### src/rtl/fft_channel_scheduler.sv
// Arbitrates the shared FFT engine between two ADC capture FIFOs and streams
// one FRAME_LEN-sample frame from the granted FIFO per FFT run.
module fft_channel_scheduler #(
  parameter int unsigned FRAME_LEN = 256,
  parameter int unsigned DATA_W    = 8,
  parameter int unsigned TIMEOUT   = 4095
) (
  input  logic              Clk,
  input  logic              Reset,
  input  logic              FFT_enable,
  input  logic [1:0]        ch_mask,
  input  logic [1:0]        ch_ready,
  input  logic              mode,
  input  logic              fix_ch,
  input  logic [DATA_W-1:0] fifo_data0,
  input  logic [DATA_W-1:0] fifo_data1,
  output logic [1:0]        fifo_rd_en,
  output logic              fft_start,
  output logic              fft_in_valid,
  output logic [DATA_W-1:0] fft_in_data,
  output logic              fft_in_last,
  input  logic              fft_done,
  output logic              busy,
  output logic              cur_ch,
  output logic [15:0]       frame_cnt,
  output logic              timeout_err
);

  localparam int unsigned CNT_W = $clog2(FRAME_LEN);
  localparam int unsigned TO_W  = $clog2(TIMEOUT + 1);

  typedef enum logic [2:0] {IDLE, START, STREAM, DRAIN, WAIT_DONE} state_t;

  state_t             state;
  state_t             next_state;
  logic               last_grant;
  logic [CNT_W-1:0]   rd_cnt;
  logic [TO_W-1:0]    to_cnt;
  logic [1:0]         elig;
  logic [1:0]         elig_m;
  logic               grant_any;
  logic               grant_ch;
  logic               rd_last;
  logic               to_hit;
  logic [1:0]         rd_en_d;
  logic               start_d;
  logic               last_d;
  logic               to_err_d;
  logic               done_d;

  // Eligibility and round-robin / fixed-channel choice
  always_comb begin
    elig      = ch_ready & ch_mask & {2{FFT_enable}};
    elig_m    = elig;
    grant_ch  = 1'b0;
    if (mode) elig_m = elig & (fix_ch ? 2'b10 : 2'b01);
    grant_any = |elig_m;
    case (elig_m)
      2'b01:   grant_ch = 1'b0;
      2'b10:   grant_ch = 1'b1;
      2'b11:   grant_ch = ~last_grant;
      default: grant_ch = 1'b0;
    endcase
  end

  assign rd_last = (rd_cnt == CNT_W'(FRAME_LEN - 1));
  assign to_hit  = (to_cnt == TO_W'(TIMEOUT - 1));

  always_ff @(posedge Clk) begin
    if (Reset) state <= IDLE;
    else       state <= next_state;
  end

  always_comb begin
    next_state = state;
    case (state)
      IDLE:      if (grant_any) next_state = START;
      START:     next_state = STREAM;
      STREAM:    if (rd_last) next_state = DRAIN;
      DRAIN:     next_state = WAIT_DONE;
      WAIT_DONE: if (fft_done || to_hit) next_state = IDLE;
      default:   next_state = IDLE;
    endcase
  end

  // Next values of the registered outputs; done beats a same-cycle timeout
  always_comb begin
    rd_en_d  = 2'b00;
    start_d  = 1'b0;
    last_d   = 1'b0;
    to_err_d = 1'b0;
    done_d   = 1'b0;
    if (state == IDLE && grant_any) start_d = 1'b1;
    if (next_state == STREAM) rd_en_d = cur_ch ? 2'b10 : 2'b01;
    if (state == STREAM && rd_last) last_d = 1'b1;
    if (state == WAIT_DONE) begin
      done_d   = fft_done;
      to_err_d = ~fft_done & to_hit;
    end
  end

  always_ff @(posedge Clk) begin
    if (Reset) begin
      fifo_rd_en   <= 2'b00;
      fft_start    <= 1'b0;
      fft_in_valid <= 1'b0;
      fft_in_last  <= 1'b0;
      busy         <= 1'b0;
      cur_ch       <= 1'b0;
      last_grant   <= 1'b1;
      frame_cnt    <= 16'd0;
      timeout_err  <= 1'b0;
      rd_cnt       <= '0;
      to_cnt       <= '0;
    end else begin
      fifo_rd_en   <= rd_en_d;
      fft_start    <= start_d;
      fft_in_valid <= fifo_rd_en[cur_ch];
      fft_in_last  <= last_d;
      busy         <= (next_state != IDLE);
      timeout_err  <= to_err_d;
      if (start_d) begin
        cur_ch     <= grant_ch;
        last_grant <= grant_ch;
      end
      if (done_d) frame_cnt <= frame_cnt + 16'd1;
      if (state == START)       rd_cnt <= '0;
      else if (state == STREAM) rd_cnt <= rd_cnt + CNT_W'(1);
      if (state == DRAIN)          to_cnt <= '0;
      else if (state == WAIT_DONE) to_cnt <= to_cnt + TO_W'(1);
    end
  end

  // FIFO read data arrives one cycle after the strobe, aligned with fft_in_valid
  assign fft_in_data = fft_in_valid ? (cur_ch ? fifo_data1 : fifo_data0) : '0;

endmodule
### config.mk
export PLATFORM = asap7
export DESIGN_NAME = fft_channel_scheduler
export DESIGN_NICKNAME = d
export VERILOG_FILES = /design/src/rtl/fft_channel_scheduler.sv
export SDC_FILE = /design/constraint.sdc
export NUM_CORES = 1
export LEC_CHECK = 0
export ABC_AREA = 0
export BUFFER_PORTS_ARGS = -buffer_cell BUFx4_ASAP7_75t_R
export CORE_MARGIN = 1.5
export CORE_UTILIZATION = 45
export CORNER = WC
export CTS_CLUSTER_DIAMETER = 8
export DETAILED_ROUTE_END_ITERATION = 8
export PLACE_DENSITY = 0.69
export SLEW_MARGIN = 20
export SYNTH_ARGS = -nofsm -noshare
export SYNTH_HDL_FRONTEND = slang
export SYNTH_SLANG_ARGS = --single-unit
### constraint.sdc
# times in ps, capacitances in fF
create_clock -name Clk -period 920 [get_ports Clk]
set_input_delay 92 -clock Clk [delete_from_list [all_inputs] [get_ports Clk]]
set_output_delay 92 -clock Clk [all_outputs]
set_load 2 [all_outputs]
Word level (Yosys, flattened, before mapping):

Cells that the tools add are included.

* bitwise operators: 8
* muxes and demuxes: 15
* reduce and logical (&&, ||, !) cells: 10
* $add $sub $neg: 3
* eq/ne operators: 9
* magnitude comparators: 1

Operators by type and width (count)
* adder 16 x 1 -> 16 bit (second input constant): 1
* 2-to-1 mux 8 bit: 2
* one-hot mux 3 bit (5 select lines): 1
* adder 12 x 1 -> 12 bit (second input constant): 1
* == test 12 bit (second input constant): 1
* OR reduction 2 bit: 5
* == test 3 x 2 -> 1 bit (second input constant): 3
* 2-to-1 mux 3 bit: 3
* adder 8 x 1 -> 8 bit (second input constant): 1
* == test 8 bit (second input constant): 1
* bitwise AND 2 bit: 3
* 2-to-1 mux 2 bit: 3
* 2-to-1 mux 1 bit: 5
* == test 2 bit (second input constant): 2
* inverter 1 bit: 4
* == test 3 x 1 -> 1 bit (second input constant): 1
* == test 3 bit (second input constant): 1
* zero test 3 bit: 1
* nonzero test 3 bit: 1
* logical AND 1 bit: 2
* less-than comparator 1 x 2 -> 1 bit (second input constant): 1
* one-hot mux 1 bit (2 select lines): 1
* bitwise AND 1 bit: 1
* logical OR 1 bit: 1

* word-level logic and storage cells: 58
* input bits: 26
* flip-flop bits (word level): 48

Logic depth before layout (Yosys ltp):

Gate-level depths: netlist of the first run.

* depth in word-level cells: 10
* gate-level depth with buffers: 7
* mapped depth without buffers: 4

Worst setup path before layout of the first run:

OpenSTA, ideal clock, no wires.

* kind: register -> register
* from: register frame_cnt[2]
* to: register frame_cnt[8]
* data required time: 892.7 ps
* clock period less this slack: 374.9 ps
* arrival: 347.6 ps
* buffers on the path: 3
* library setup time: 27.3 ps
* cell stages (with the launch flop): 8
* setup slack: 545.1 ps
* cell sequence: DFFHQNx1 BUFx3 OR3x1 OR5x1 BUFx3 OAI21x1 OA211x2 BUFx3

* word-level cells in the longest chain between the ends: 1

RTL lines
* start, declared: line 25 `output logic [15:0] frame_cnt,`
* start signal, assigned: line 126 `if (done_d) frame_cnt <= frame_cnt + 16'd1;`
* adder 16 x 1 -> 16 bit: line 126

Every way passes these cells.
A chain may end at the register's enable or synchronous reset.

Worst setup path in the final report of the first run:

* from: register cur_ch
* to: output fft_in_data[2]

* word-level cells in the longest chain between the ends: 2

RTL lines
* start, declared: line 24 `output logic cur_ch,`
* start signal, assigned: line 123 `cur_ch <= grant_ch;`
* 2-to-1 mux 8 bit (2 in a row): line 135 `assign fft_in_data = fft_in_valid ? (cur_ch ? fifo_data1 : fifo_data0) : '0;`
* end, declared: line 20 `output logic [DATA_W-1:0] fft_in_data,`

Every way passes these cells.

==> metrics.txt, run 1 <==
# TYPE chip_impl_metric gauge
chip_impl_info{name="status",value="complete, no violations"} 1
chip_impl_metric{name="detail_route.iter0.violations",unit=""} 42
chip_impl_metric{name="post_dp_area",unit="µm²"} 44.2
chip_impl_info{name="cts_tree",value="done"} 1
chip_impl_metric{name="relSlewSlack",unit="%"} 34.6
chip_impl_metric{name="synth_to_final_area_change",unit="%"} 16.0
chip_impl_metric{name="cts_hold_buf",unit=""} 0
chip_impl_info{name="critPathCapture",value="fft_in_data[2]"} 1
chip_impl_metric{name="floorplan.initialDensity",unit="%"} 47.1
chip_impl_metric{name="largest_net_degree_at_the_start_of_global_routing",unit=""} 22
chip_impl_metric{name="final_min_period_over_clock_period",unit="%"} 56.9
chip_impl_metric{name="clock_buffer_count_from_cts",unit=""} 5
chip_impl_metric{name="first_global_vias",unit=""} 2510
chip_impl_info{name="cp-end-kind",value="output pin"} 1
chip_impl_metric{name="seqCellArea",unit="µm²"} 14.0
chip_impl_metric{name="yosysWarningCount",unit=""} 1
chip_impl_metric{name="fin_area",unit="µm²"} 44.9
chip_impl_metric{name="power.leakage",unit="µW"} 0.644
chip_impl_metric{name="placeableCoreArea",unit="µm²"} 82.3
chip_impl_metric{name="cellPowerDensity",unit="nW/µm²"} 1870
chip_impl_metric{name="detail_route.wirelength",unit="µm"} 686
chip_impl_info{name="worst_setup_path_startpoint",value="cur_ch"} 1
chip_impl_metric{name="multi_input_comb_area",unit="µm²"} 20.7
chip_impl_metric{name="placedCellCount",unit=""} 408
chip_impl_metric{name="number_of_diodes",unit=""} 0
chip_impl_metric{name="routed_length_on_m3",unit="µm"} 301
chip_impl_metric{name="tightestPinTransition",unit="ps"} 209
chip_impl_metric{name="maxCapViolations",unit=""} 0
chip_impl_metric{name="filler_cell_count",unit=""} 450
chip_impl_metric{name="fp.dieArea",unit="µm²"} 151
chip_impl_info{name="clockRootBuffer",value="BUFx2_ASAP7_75t_R"} 1
chip_impl_metric{name="postCtsResizedCells",unit=""} 0
chip_impl_metric{name="layout.nets",unit=""} 375
chip_impl_metric{name="synthDistinctLibCells",unit=""} 32
chip_impl_metric{name="final-setup-viol-count",unit=""} 0
chip_impl_metric{name="worst_skew_pair_later_pin_latency",unit="ps"} 85
chip_impl_metric{name="clock_skew",unit="ps"} 8.45
chip_impl_metric{name="setup_tns",unit="ps"} 0
chip_impl_metric{name="route.vias.total",unit=""} 2710
chip_impl_info{name="worstHoldPathType",value="input pin to register"} 1
chip_impl_metric{name="die-width",unit="µm"} 12.3
chip_impl_metric{name="arrival",unit="ps"} 431
chip_impl_metric{name="drt_drc_violations_left",unit=""} 0
chip_impl_metric{name="post-place-ws",unit="ps"} 458
chip_impl_info{name="synth_most_common_cell",value="DFFHQNx1_ASAP7_75t_R"} 1
chip_impl_metric{name="route.antenna.remaining_nets",unit=""} 0
chip_impl_metric{name="number_of_standard_cells_in_the_layout_taps_in_and_fillers_out",unit=""} 416
chip_impl_info{name="post-synth-top-area-cell",value="DFFHQNx1_ASAP7_75t_R"} 1
chip_impl_metric{name="dr_wl_m4",unit="µm"} 59
chip_impl_metric{name="syn-instance-count",unit=""} 313
chip_impl_metric{name="reg_to_reg_setup_timing_slack",unit="ps"} 441
chip_impl_info{name="worstReg2RegEnd",value="rd_cnt[2]"} 1
chip_impl_metric{name="h-tree-depth",unit=""} 2
chip_impl_metric{name="rows",unit=""} 33
chip_impl_metric{name="mappedNetlistArea",unit="µm²"} 38.7
chip_impl_metric{name="max-vdd-ir-drop",unit="mV"} 0.641
chip_impl_metric{name="tritoncts_num_sinks",unit=""} 48
chip_impl_metric{name="period_minus_slack",unit="ps"} 523
chip_impl_metric{name="critical_path.max_stage_delay",unit="ps"} 145
chip_impl_metric{name="grt_first_pass_wirelength",unit="µm"} 1140
chip_impl_info{name="start_kind",value="register"} 1
chip_impl_metric{name="grt_overflow_total",unit=""} 0
chip_impl_info{name="regToRegStartpoint",value="state[2]"} 1
chip_impl_metric{name="worst_path_buf_inv",unit=""} 2
chip_impl_metric{name="clk_transition_reported_paths",unit="ps"} 65
chip_impl_metric{name="seq_area_frac_synth",unit="%"} 36.1
chip_impl_info{name="criticalPathCategory",value="register to output pin"} 1
chip_impl_info{name="crit_chain",value="INVx1 > AO21x1 > AND2x2 > BUFx4"} 1
chip_impl_metric{name="dpl.hpwl",unit="µm"} 522
chip_impl_metric{name="groute.usage.overall",unit="%"} 5.60
chip_impl_metric{name="async_flop_share",unit="%"} 0
chip_impl_info{name="synthFlopType",value="DFFHQNx1_ASAP7_75t_R"} 1
chip_impl_metric{name="ys_ff_latch",unit=""} 48
chip_impl_info{name="synth.area.top_cells",value="DFFHQNx1_ASAP7_75t_R (36%), AND2x2_ASAP7_75t_R (6.1%), AND3x1_ASAP7_75t_R (4.7%)"} 1
chip_impl_metric{name="max_freq",unit="MHz"} 1910
chip_impl_metric{name="rr_worst_depth",unit=""} 4
chip_impl_info{name="critical_path.slowest_cell",value="DFFHQNx1_ASAP7_75t_R"} 1
chip_impl_metric{name="share_of_cells_above_drive_strength_1",unit="%"} 42.0
chip_impl_metric{name="hold_viol",unit=""} 0
chip_impl_info{name="setup_repair_after_global_routing_missed_its_margin",value="false"} 1
chip_impl_metric{name="yosysTopAreaCellShare",unit="%"} 36.1
chip_impl_metric{name="max-clock-path-buffers",unit=""} 2
chip_impl_metric{name="timing.final.max_slew_violations",unit=""} 0
chip_impl_metric{name="finalWorstSetupSlack",unit="ps"} 397
chip_impl_metric{name="num_io_pins",unit=""} 58
chip_impl_metric{name="die_height",unit="µm"} 12.3
chip_impl_metric{name="place.port_buffers",unit=""} 57
chip_impl_metric{name="critPathMaxFanout",unit=""} 13
chip_impl_metric{name="synthesis.nets",unit=""} 339
chip_impl_info{name="critPathTopFamily",value="flip-flops"} 1
chip_impl_metric{name="post_cts_repair_timing_setup_buffer_count",unit=""} 0
chip_impl_metric{name="detailedRoute.firstPassIterationCount",unit=""} 4
chip_impl_metric{name="syn_avg_cell_area",unit="µm²"} 0.124
chip_impl_metric{name="gp_congestion",unit=""} 0.496
chip_impl_metric{name="vias_per_cell",unit=""} 6.51
chip_impl_metric{name="m2_length",unit="µm"} 295
chip_impl_metric{name="critPathRequiredTime",unit="ps"} 828
chip_impl_info{name="synth_top_cells_by_count",value="DFFHQNx1_ASAP7_75t_R (48), INVx1_ASAP7_75t_R (41), AND2x2_ASAP7_75t_R (27)"} 1
chip_impl_metric{name="timing.critical_path.depth",unit=""} 4
chip_impl_metric{name="routedWlPerCell",unit="µm"} 1.65
## cells in the final DEF, fill, tap and decap left out, types with 5 or more instances in the layout
master | netlist | final
OR4x1_ASAP7_75t_R | 11 | 11
OR2x2_ASAP7_75t_R | 11 | 11
INVx1_ASAP7_75t_R | 41 | 41
AND2x2_ASAP7_75t_R | 27 | 27
AND3x1_ASAP7_75t_R | 21 | 21
BUFx2_ASAP7_75t_R | 17 | 6
OAI21x1_ASAP7_75t_R | 10 | 10
AO21x1_ASAP7_75t_R | 11 | 11
OA21x2_ASAP7_75t_R | 17 | 17
NAND2x1_ASAP7_75t_R | 9 | 9
NOR3x1_ASAP7_75t_R | 5 | 5
OA211x2_ASAP7_75t_R | 14 | 14
DFFHQNx1_ASAP7_75t_R | 48 | 48
OR5x1_ASAP7_75t_R | 8 | 8
NOR2x1_ASAP7_75t_R | 7 | 7
BUFx4_ASAP7_75t_R | 0 | 57
OR3x1_ASAP7_75t_R | 17 | 17
## layer usage
metal / global-route usage [%] / part of all wire, % / vias to the layer above
M3: 10.2 / 44 / 134
M5: 1.88 / 4.4 / 0
M2: 13.4 / 43 / 1406
M7: 0 / 0 / -
M4: 1.96 / 8.6 / 32
M6: 0 / 0 / 0
M1: - / - / 1138
## how the worst min path moves through the flow
stage | start | endpoint | slack [ps] | cells past startpoint
after floorplan | frame_cnt[10] | frame_cnt[10] | 89 | 1
after global placement | frame_cnt[10] | frame_cnt[10] | 95 | 1
after detailed placement | frame_cnt[10] | frame_cnt[10] | 93 | 1
after CTS | Reset | frame_cnt[7] | 38 | 2
after global routing | Reset | frame_cnt[10] | 35 | 2
final | Reset | frame_cnt[10] | 39 | 2
## where the power goes
group / leakage (µW) / switching, µW / total, µW / internal (µW)
combinational: 0.511 / 3.80 / 9.84 / 5.52
clock: 0.0110 / 14.9 / 24.1 / 9.17
sequential: 0.122 / 0.686 / 49.9 / 49.1
total: 0.644 / 19.4 / 83.9 / 63.8
## final cells by class
class,instances,area share [%]
multi-input combinational,196,46.0
timing repair buffer,57,12.9
tap,66,4.28
clock inverter,1,0.162
sequential,48,31.1
clock buffer,7,1.43
inverter,41,3.99
## cell families after synthesis
logic type	Yosys count	synth area share [%]
compound gates	62	18.8
xor+xnor	6	2.52
buf+inv	69	10.5
flops	48	36.1
simple gates	128	32.1
## state kept, by name, indices dropped and copies added, names as in the netlist, 2 cells and up
| register | cells |
|---|---|
| fifo_rd_en | 2 |
| frame_cnt | 16 |
| to_cnt | 12 |
| rd_cnt | 8 |
| state | 3 |
## through the flow
step | hold WS [ps] | utilization, % | power [µW]
global placement | 95.2 | 53.7 | 61.9
floorplan | 88.6 | - | 58.5
global route | 35.3 | 54.6 | 86.4
CTS | 37.7 | 54.6 | 84.5
finish | 39.0 | 54.6 | 83.9
detailed placement | 93.5 | 53.7 | 61.9
Note: power is estimated with default switching activity, not from simulation.
==> run 2, diff against run 1 <==
Clock period 920 ps to 530 ps, I/O delays scaled along.
==> run 2 against run 1 <==
Critical endpoint is now fft_in_data[4]. First-iteration DRC count is 50% higher. Via count grew 2.1%. Cell count up 0.72%. Count of clock-buffer cells in the layout up 1. Largest cell class unchanged. Clock power rose by 58%. Die area unchanged. Register-to-register slack worse by 350 ps. Cell area up 0.29%.
==> metrics.txt, run 2 (synthesis gave the netlist of run 1 again) <==
# TYPE chip_impl_metric gauge
chip_impl_metric{name="routedWlPerCell",unit="µm"} 1.68
chip_impl_metric{name="power.leakage",unit="µW"} 0.645
chip_impl_metric{name="route.vias.total",unit=""} 2767
chip_impl_info{name="regMostFlops",value="frame_cnt"} 1
chip_impl_metric{name="max-clock-path-buffers",unit=""} 2
chip_impl_info{name="final_common_cell",value="BUFx4_ASAP7_75t_R"} 1
chip_impl_metric{name="cts_hold_buf",unit=""} 0
chip_impl_metric{name="hold_viol",unit=""} 0
chip_impl_metric{name="timing.final.max_slew_violations",unit=""} 0
chip_impl_metric{name="critPathMaxFanout",unit=""} 7
chip_impl_metric{name="fp.dieArea",unit="µm²"} 151
chip_impl_metric{name="worst_skew_pair_later_pin_latency",unit="ps"} 82
chip_impl_metric{name="post_cts_repair_timing_setup_buffer_count",unit=""} 0
chip_impl_metric{name="max_freq",unit="MHz"} 2200
chip_impl_metric{name="share_of_cells_above_drive_strength_1",unit="%"} 42.5
chip_impl_metric{name="final-setup-viol-count",unit=""} 0
chip_impl_metric{name="floorplan.initialDensity",unit="%"} 47.1
chip_impl_metric{name="largest_net_degree_at_the_start_of_global_routing",unit=""} 22
chip_impl_metric{name="synth_to_final_area_change",unit="%"} 16.3
chip_impl_metric{name="maxCapViolations",unit=""} 0
chip_impl_metric{name="detail_route.wirelength",unit="µm"} 706
chip_impl_metric{name="first_global_vias",unit=""} 2507
chip_impl_metric{name="gate_power_share",unit="%"} 12.1
chip_impl_info{name="cts_tree",value="done"} 1
chip_impl_metric{name="critPathRequiredTime",unit="ps"} 477
chip_impl_metric{name="power_switching_share",unit="%"} 23.2
chip_impl_metric{name="arrival",unit="ps"} 401
chip_impl_metric{name="final_min_period_over_clock_period",unit="%"} 85.6
chip_impl_metric{name="num_io_pins",unit=""} 58
chip_impl_info{name="cp-end-kind",value="output pin"} 1
chip_impl_metric{name="drt_drc_violations_left",unit=""} 0
chip_impl_metric{name="vias_per_cell",unit=""} 6.60
chip_impl_metric{name="cellPowerDensity",unit="nW/µm²"} 3140
chip_impl_info{name="worstHoldStart",value="Reset"} 1
chip_impl_metric{name="detailedRoute.firstPassIterationCount",unit=""} 2
chip_impl_info{name="clockRootBuffer",value="BUFx2_ASAP7_75t_R"} 1
chip_impl_info{name="most-common-layout-cells",value="BUFx4_ASAP7_75t_R (57), DFFHQNx1_ASAP7_75t_R (48), INVx1_ASAP7_75t_R (41)"} 1
chip_impl_metric{name="clock_buffer_count_from_cts",unit=""} 5
chip_impl_metric{name="tritoncts_num_sinks",unit=""} 48
chip_impl_metric{name="detail_route.iter0.violations",unit=""} 63
chip_impl_info{name="criticalPathCategory",value="register to output pin"} 1
chip_impl_info{name="regToRegStartpoint",value="state[2]"} 1
chip_impl_metric{name="tightestPinTransition",unit="ps"} 219
chip_impl_info{name="crit_path_frequent_cell",value="AND2x2_ASAP7_75t_R"} 1
chip_impl_info{name="start_kind",value="register"} 1
chip_impl_info{name="critical_path.slowest_cell",value="DFFHQNx1_ASAP7_75t_R"} 1
chip_impl_metric{name="placeableCoreArea",unit="µm²"} 82.3
chip_impl_metric{name="gp_congestion",unit=""} 0.506
chip_impl_metric{name="postCtsResizedCells",unit=""} 0
chip_impl_metric{name="internal-power",unit="µW"} 108
chip_impl_metric{name="max-vdd-ir-drop",unit="mV"} 1.01
chip_impl_info{name="worst_setup_path_startpoint",value="cur_ch"} 1
chip_impl_metric{name="place.port_buffers",unit=""} 57
chip_impl_metric{name="clk_transition_reported_paths",unit="ps"} 64
chip_impl_info{name="largest_registers",value="frame_cnt: 16 flops, to_cnt: 12 flops, rd_cnt: 8 flops"} 1
chip_impl_metric{name="dpl.hpwl",unit="µm"} 554
chip_impl_metric{name="clkPwrFrac",unit="%"} 26.8
chip_impl_metric{name="seq_power_share",unit="%"} 61.1
chip_impl_metric{name="h-tree-depth",unit=""} 2
chip_impl_metric{name="grt_overflow_total",unit=""} 0
chip_impl_metric{name="rows",unit=""} 33
chip_impl_info{name="worstHoldPathType",value="input pin to register"} 1
chip_impl_metric{name="die_height",unit="µm"} 12.3
chip_impl_info{name="status",value="complete, no violations"} 1
chip_impl_metric{name="largest_reg_flops",unit=""} 16
chip_impl_metric{name="grt_first_pass_wirelength",unit="µm"} 1140
chip_impl_metric{name="total_power",unit="µW"} 142
chip_impl_metric{name="setup_tns",unit="ps"} 0
chip_impl_metric{name="relSlewSlack",unit="%"} 31.6
chip_impl_metric{name="layout.nets",unit=""} 378
chip_impl_metric{name="die-width",unit="µm"} 12.3
chip_impl_info{name="crit_chain",value="BUFx2 > AND2x2 > AO21x1 > AND2x2 > BUFx4"} 1
chip_impl_info{name="setup_repair_after_global_routing_missed_its_margin",value="false"} 1
chip_impl_metric{name="power_switching",unit="µW"} 32.9
chip_impl_metric{name="clock_skew",unit="ps"} 7.94
chip_impl_metric{name="route.antenna.remaining_nets",unit=""} 0
chip_impl_metric{name="number_of_diodes",unit=""} 0
chip_impl_metric{name="period_minus_slack",unit="ps"} 454
chip_impl_metric{name="critical_path.max_stage_delay",unit="ps"} 123
chip_impl_metric{name="groute.usage.overall",unit="%"} 5.61
-- run 2: cell count changes in the layout (fill, tap and decap cells not counted) --
cell,before,now
BUFx4f_ASAP7_75t_R,0,1
INVx3_ASAP7_75t_R,1,0
BUFx2_ASAP7_75t_R,6,10
BUFx10_ASAP7_75t_R,1,0
-- run 2: power groups by stage --
stage / registers [µW] / logic [µW] / clock network, µW
detailed placement: 90.1 / 17.1 / 0
global placement: 90.1 / 17.0 / 0
floorplan: 89.5 / 11.6 / 0
global route: 86.6 / 18.0 / 40.1
CTS: 86.5 / 17.1 / 38.2
finish: 86.5 / 17.1 / 38.0
-- run 2: layout make-up --
class	instances	area (µm²)
Multi-Input combinational cell	196	20.7
Inverter	41	1.79
Timing Repair Buffer	60	6.04
Fill cell	452	37.2
Tap cell	66	1.92
Sequential cell	48	14.0
Clock buffer	8	0.627
-- run 2: critical path, delay by kind of cell (launching register included) --
family / cells / cell delay [ps]
buf+inv: 2 / 99
flops: 1 / 123
simple gates: 2 / 65
compound gates: 1 / 32
-- run 2: metrics by stage --
stage               util (%)  instance area [µm²]  worst slack, ps  instances  hold slack [ps]
finish                  54.8                 45.1             76.5        419             25.6
floorplan                  -                 38.7              155        313             84.2
global placement        53.9                 44.4              107        410             95.1
global route            54.8                 45.1             59.0        419             23.7
detailed placement      53.9                 44.4             99.2        410             97.2
CTS                     54.7                 45.0             72.6        418             3.84
-- run 2: worst paths after layout --
path / end / slack [ps] / cells after the start
min: frame_cnt[10] / 26 / 3
max reg2reg: rd_cnt[2] / 93 / 4
max: fft_in_data[4] / 76 / 5
min reg2reg: frame_cnt[10] / 95 / 1
-- run 2: routing by layer --
metal	share of wire, %	wire length [µm]	GRT usage (%)	vias up
M7	0	0	0	-
M5	4.2	30	1.61	0
M4	8.1	57	1.75	34
M2	43	306	13.5	1433
M3	44	312	10.5	154
M6	0	0	0	0
M1	-	-	-	1146
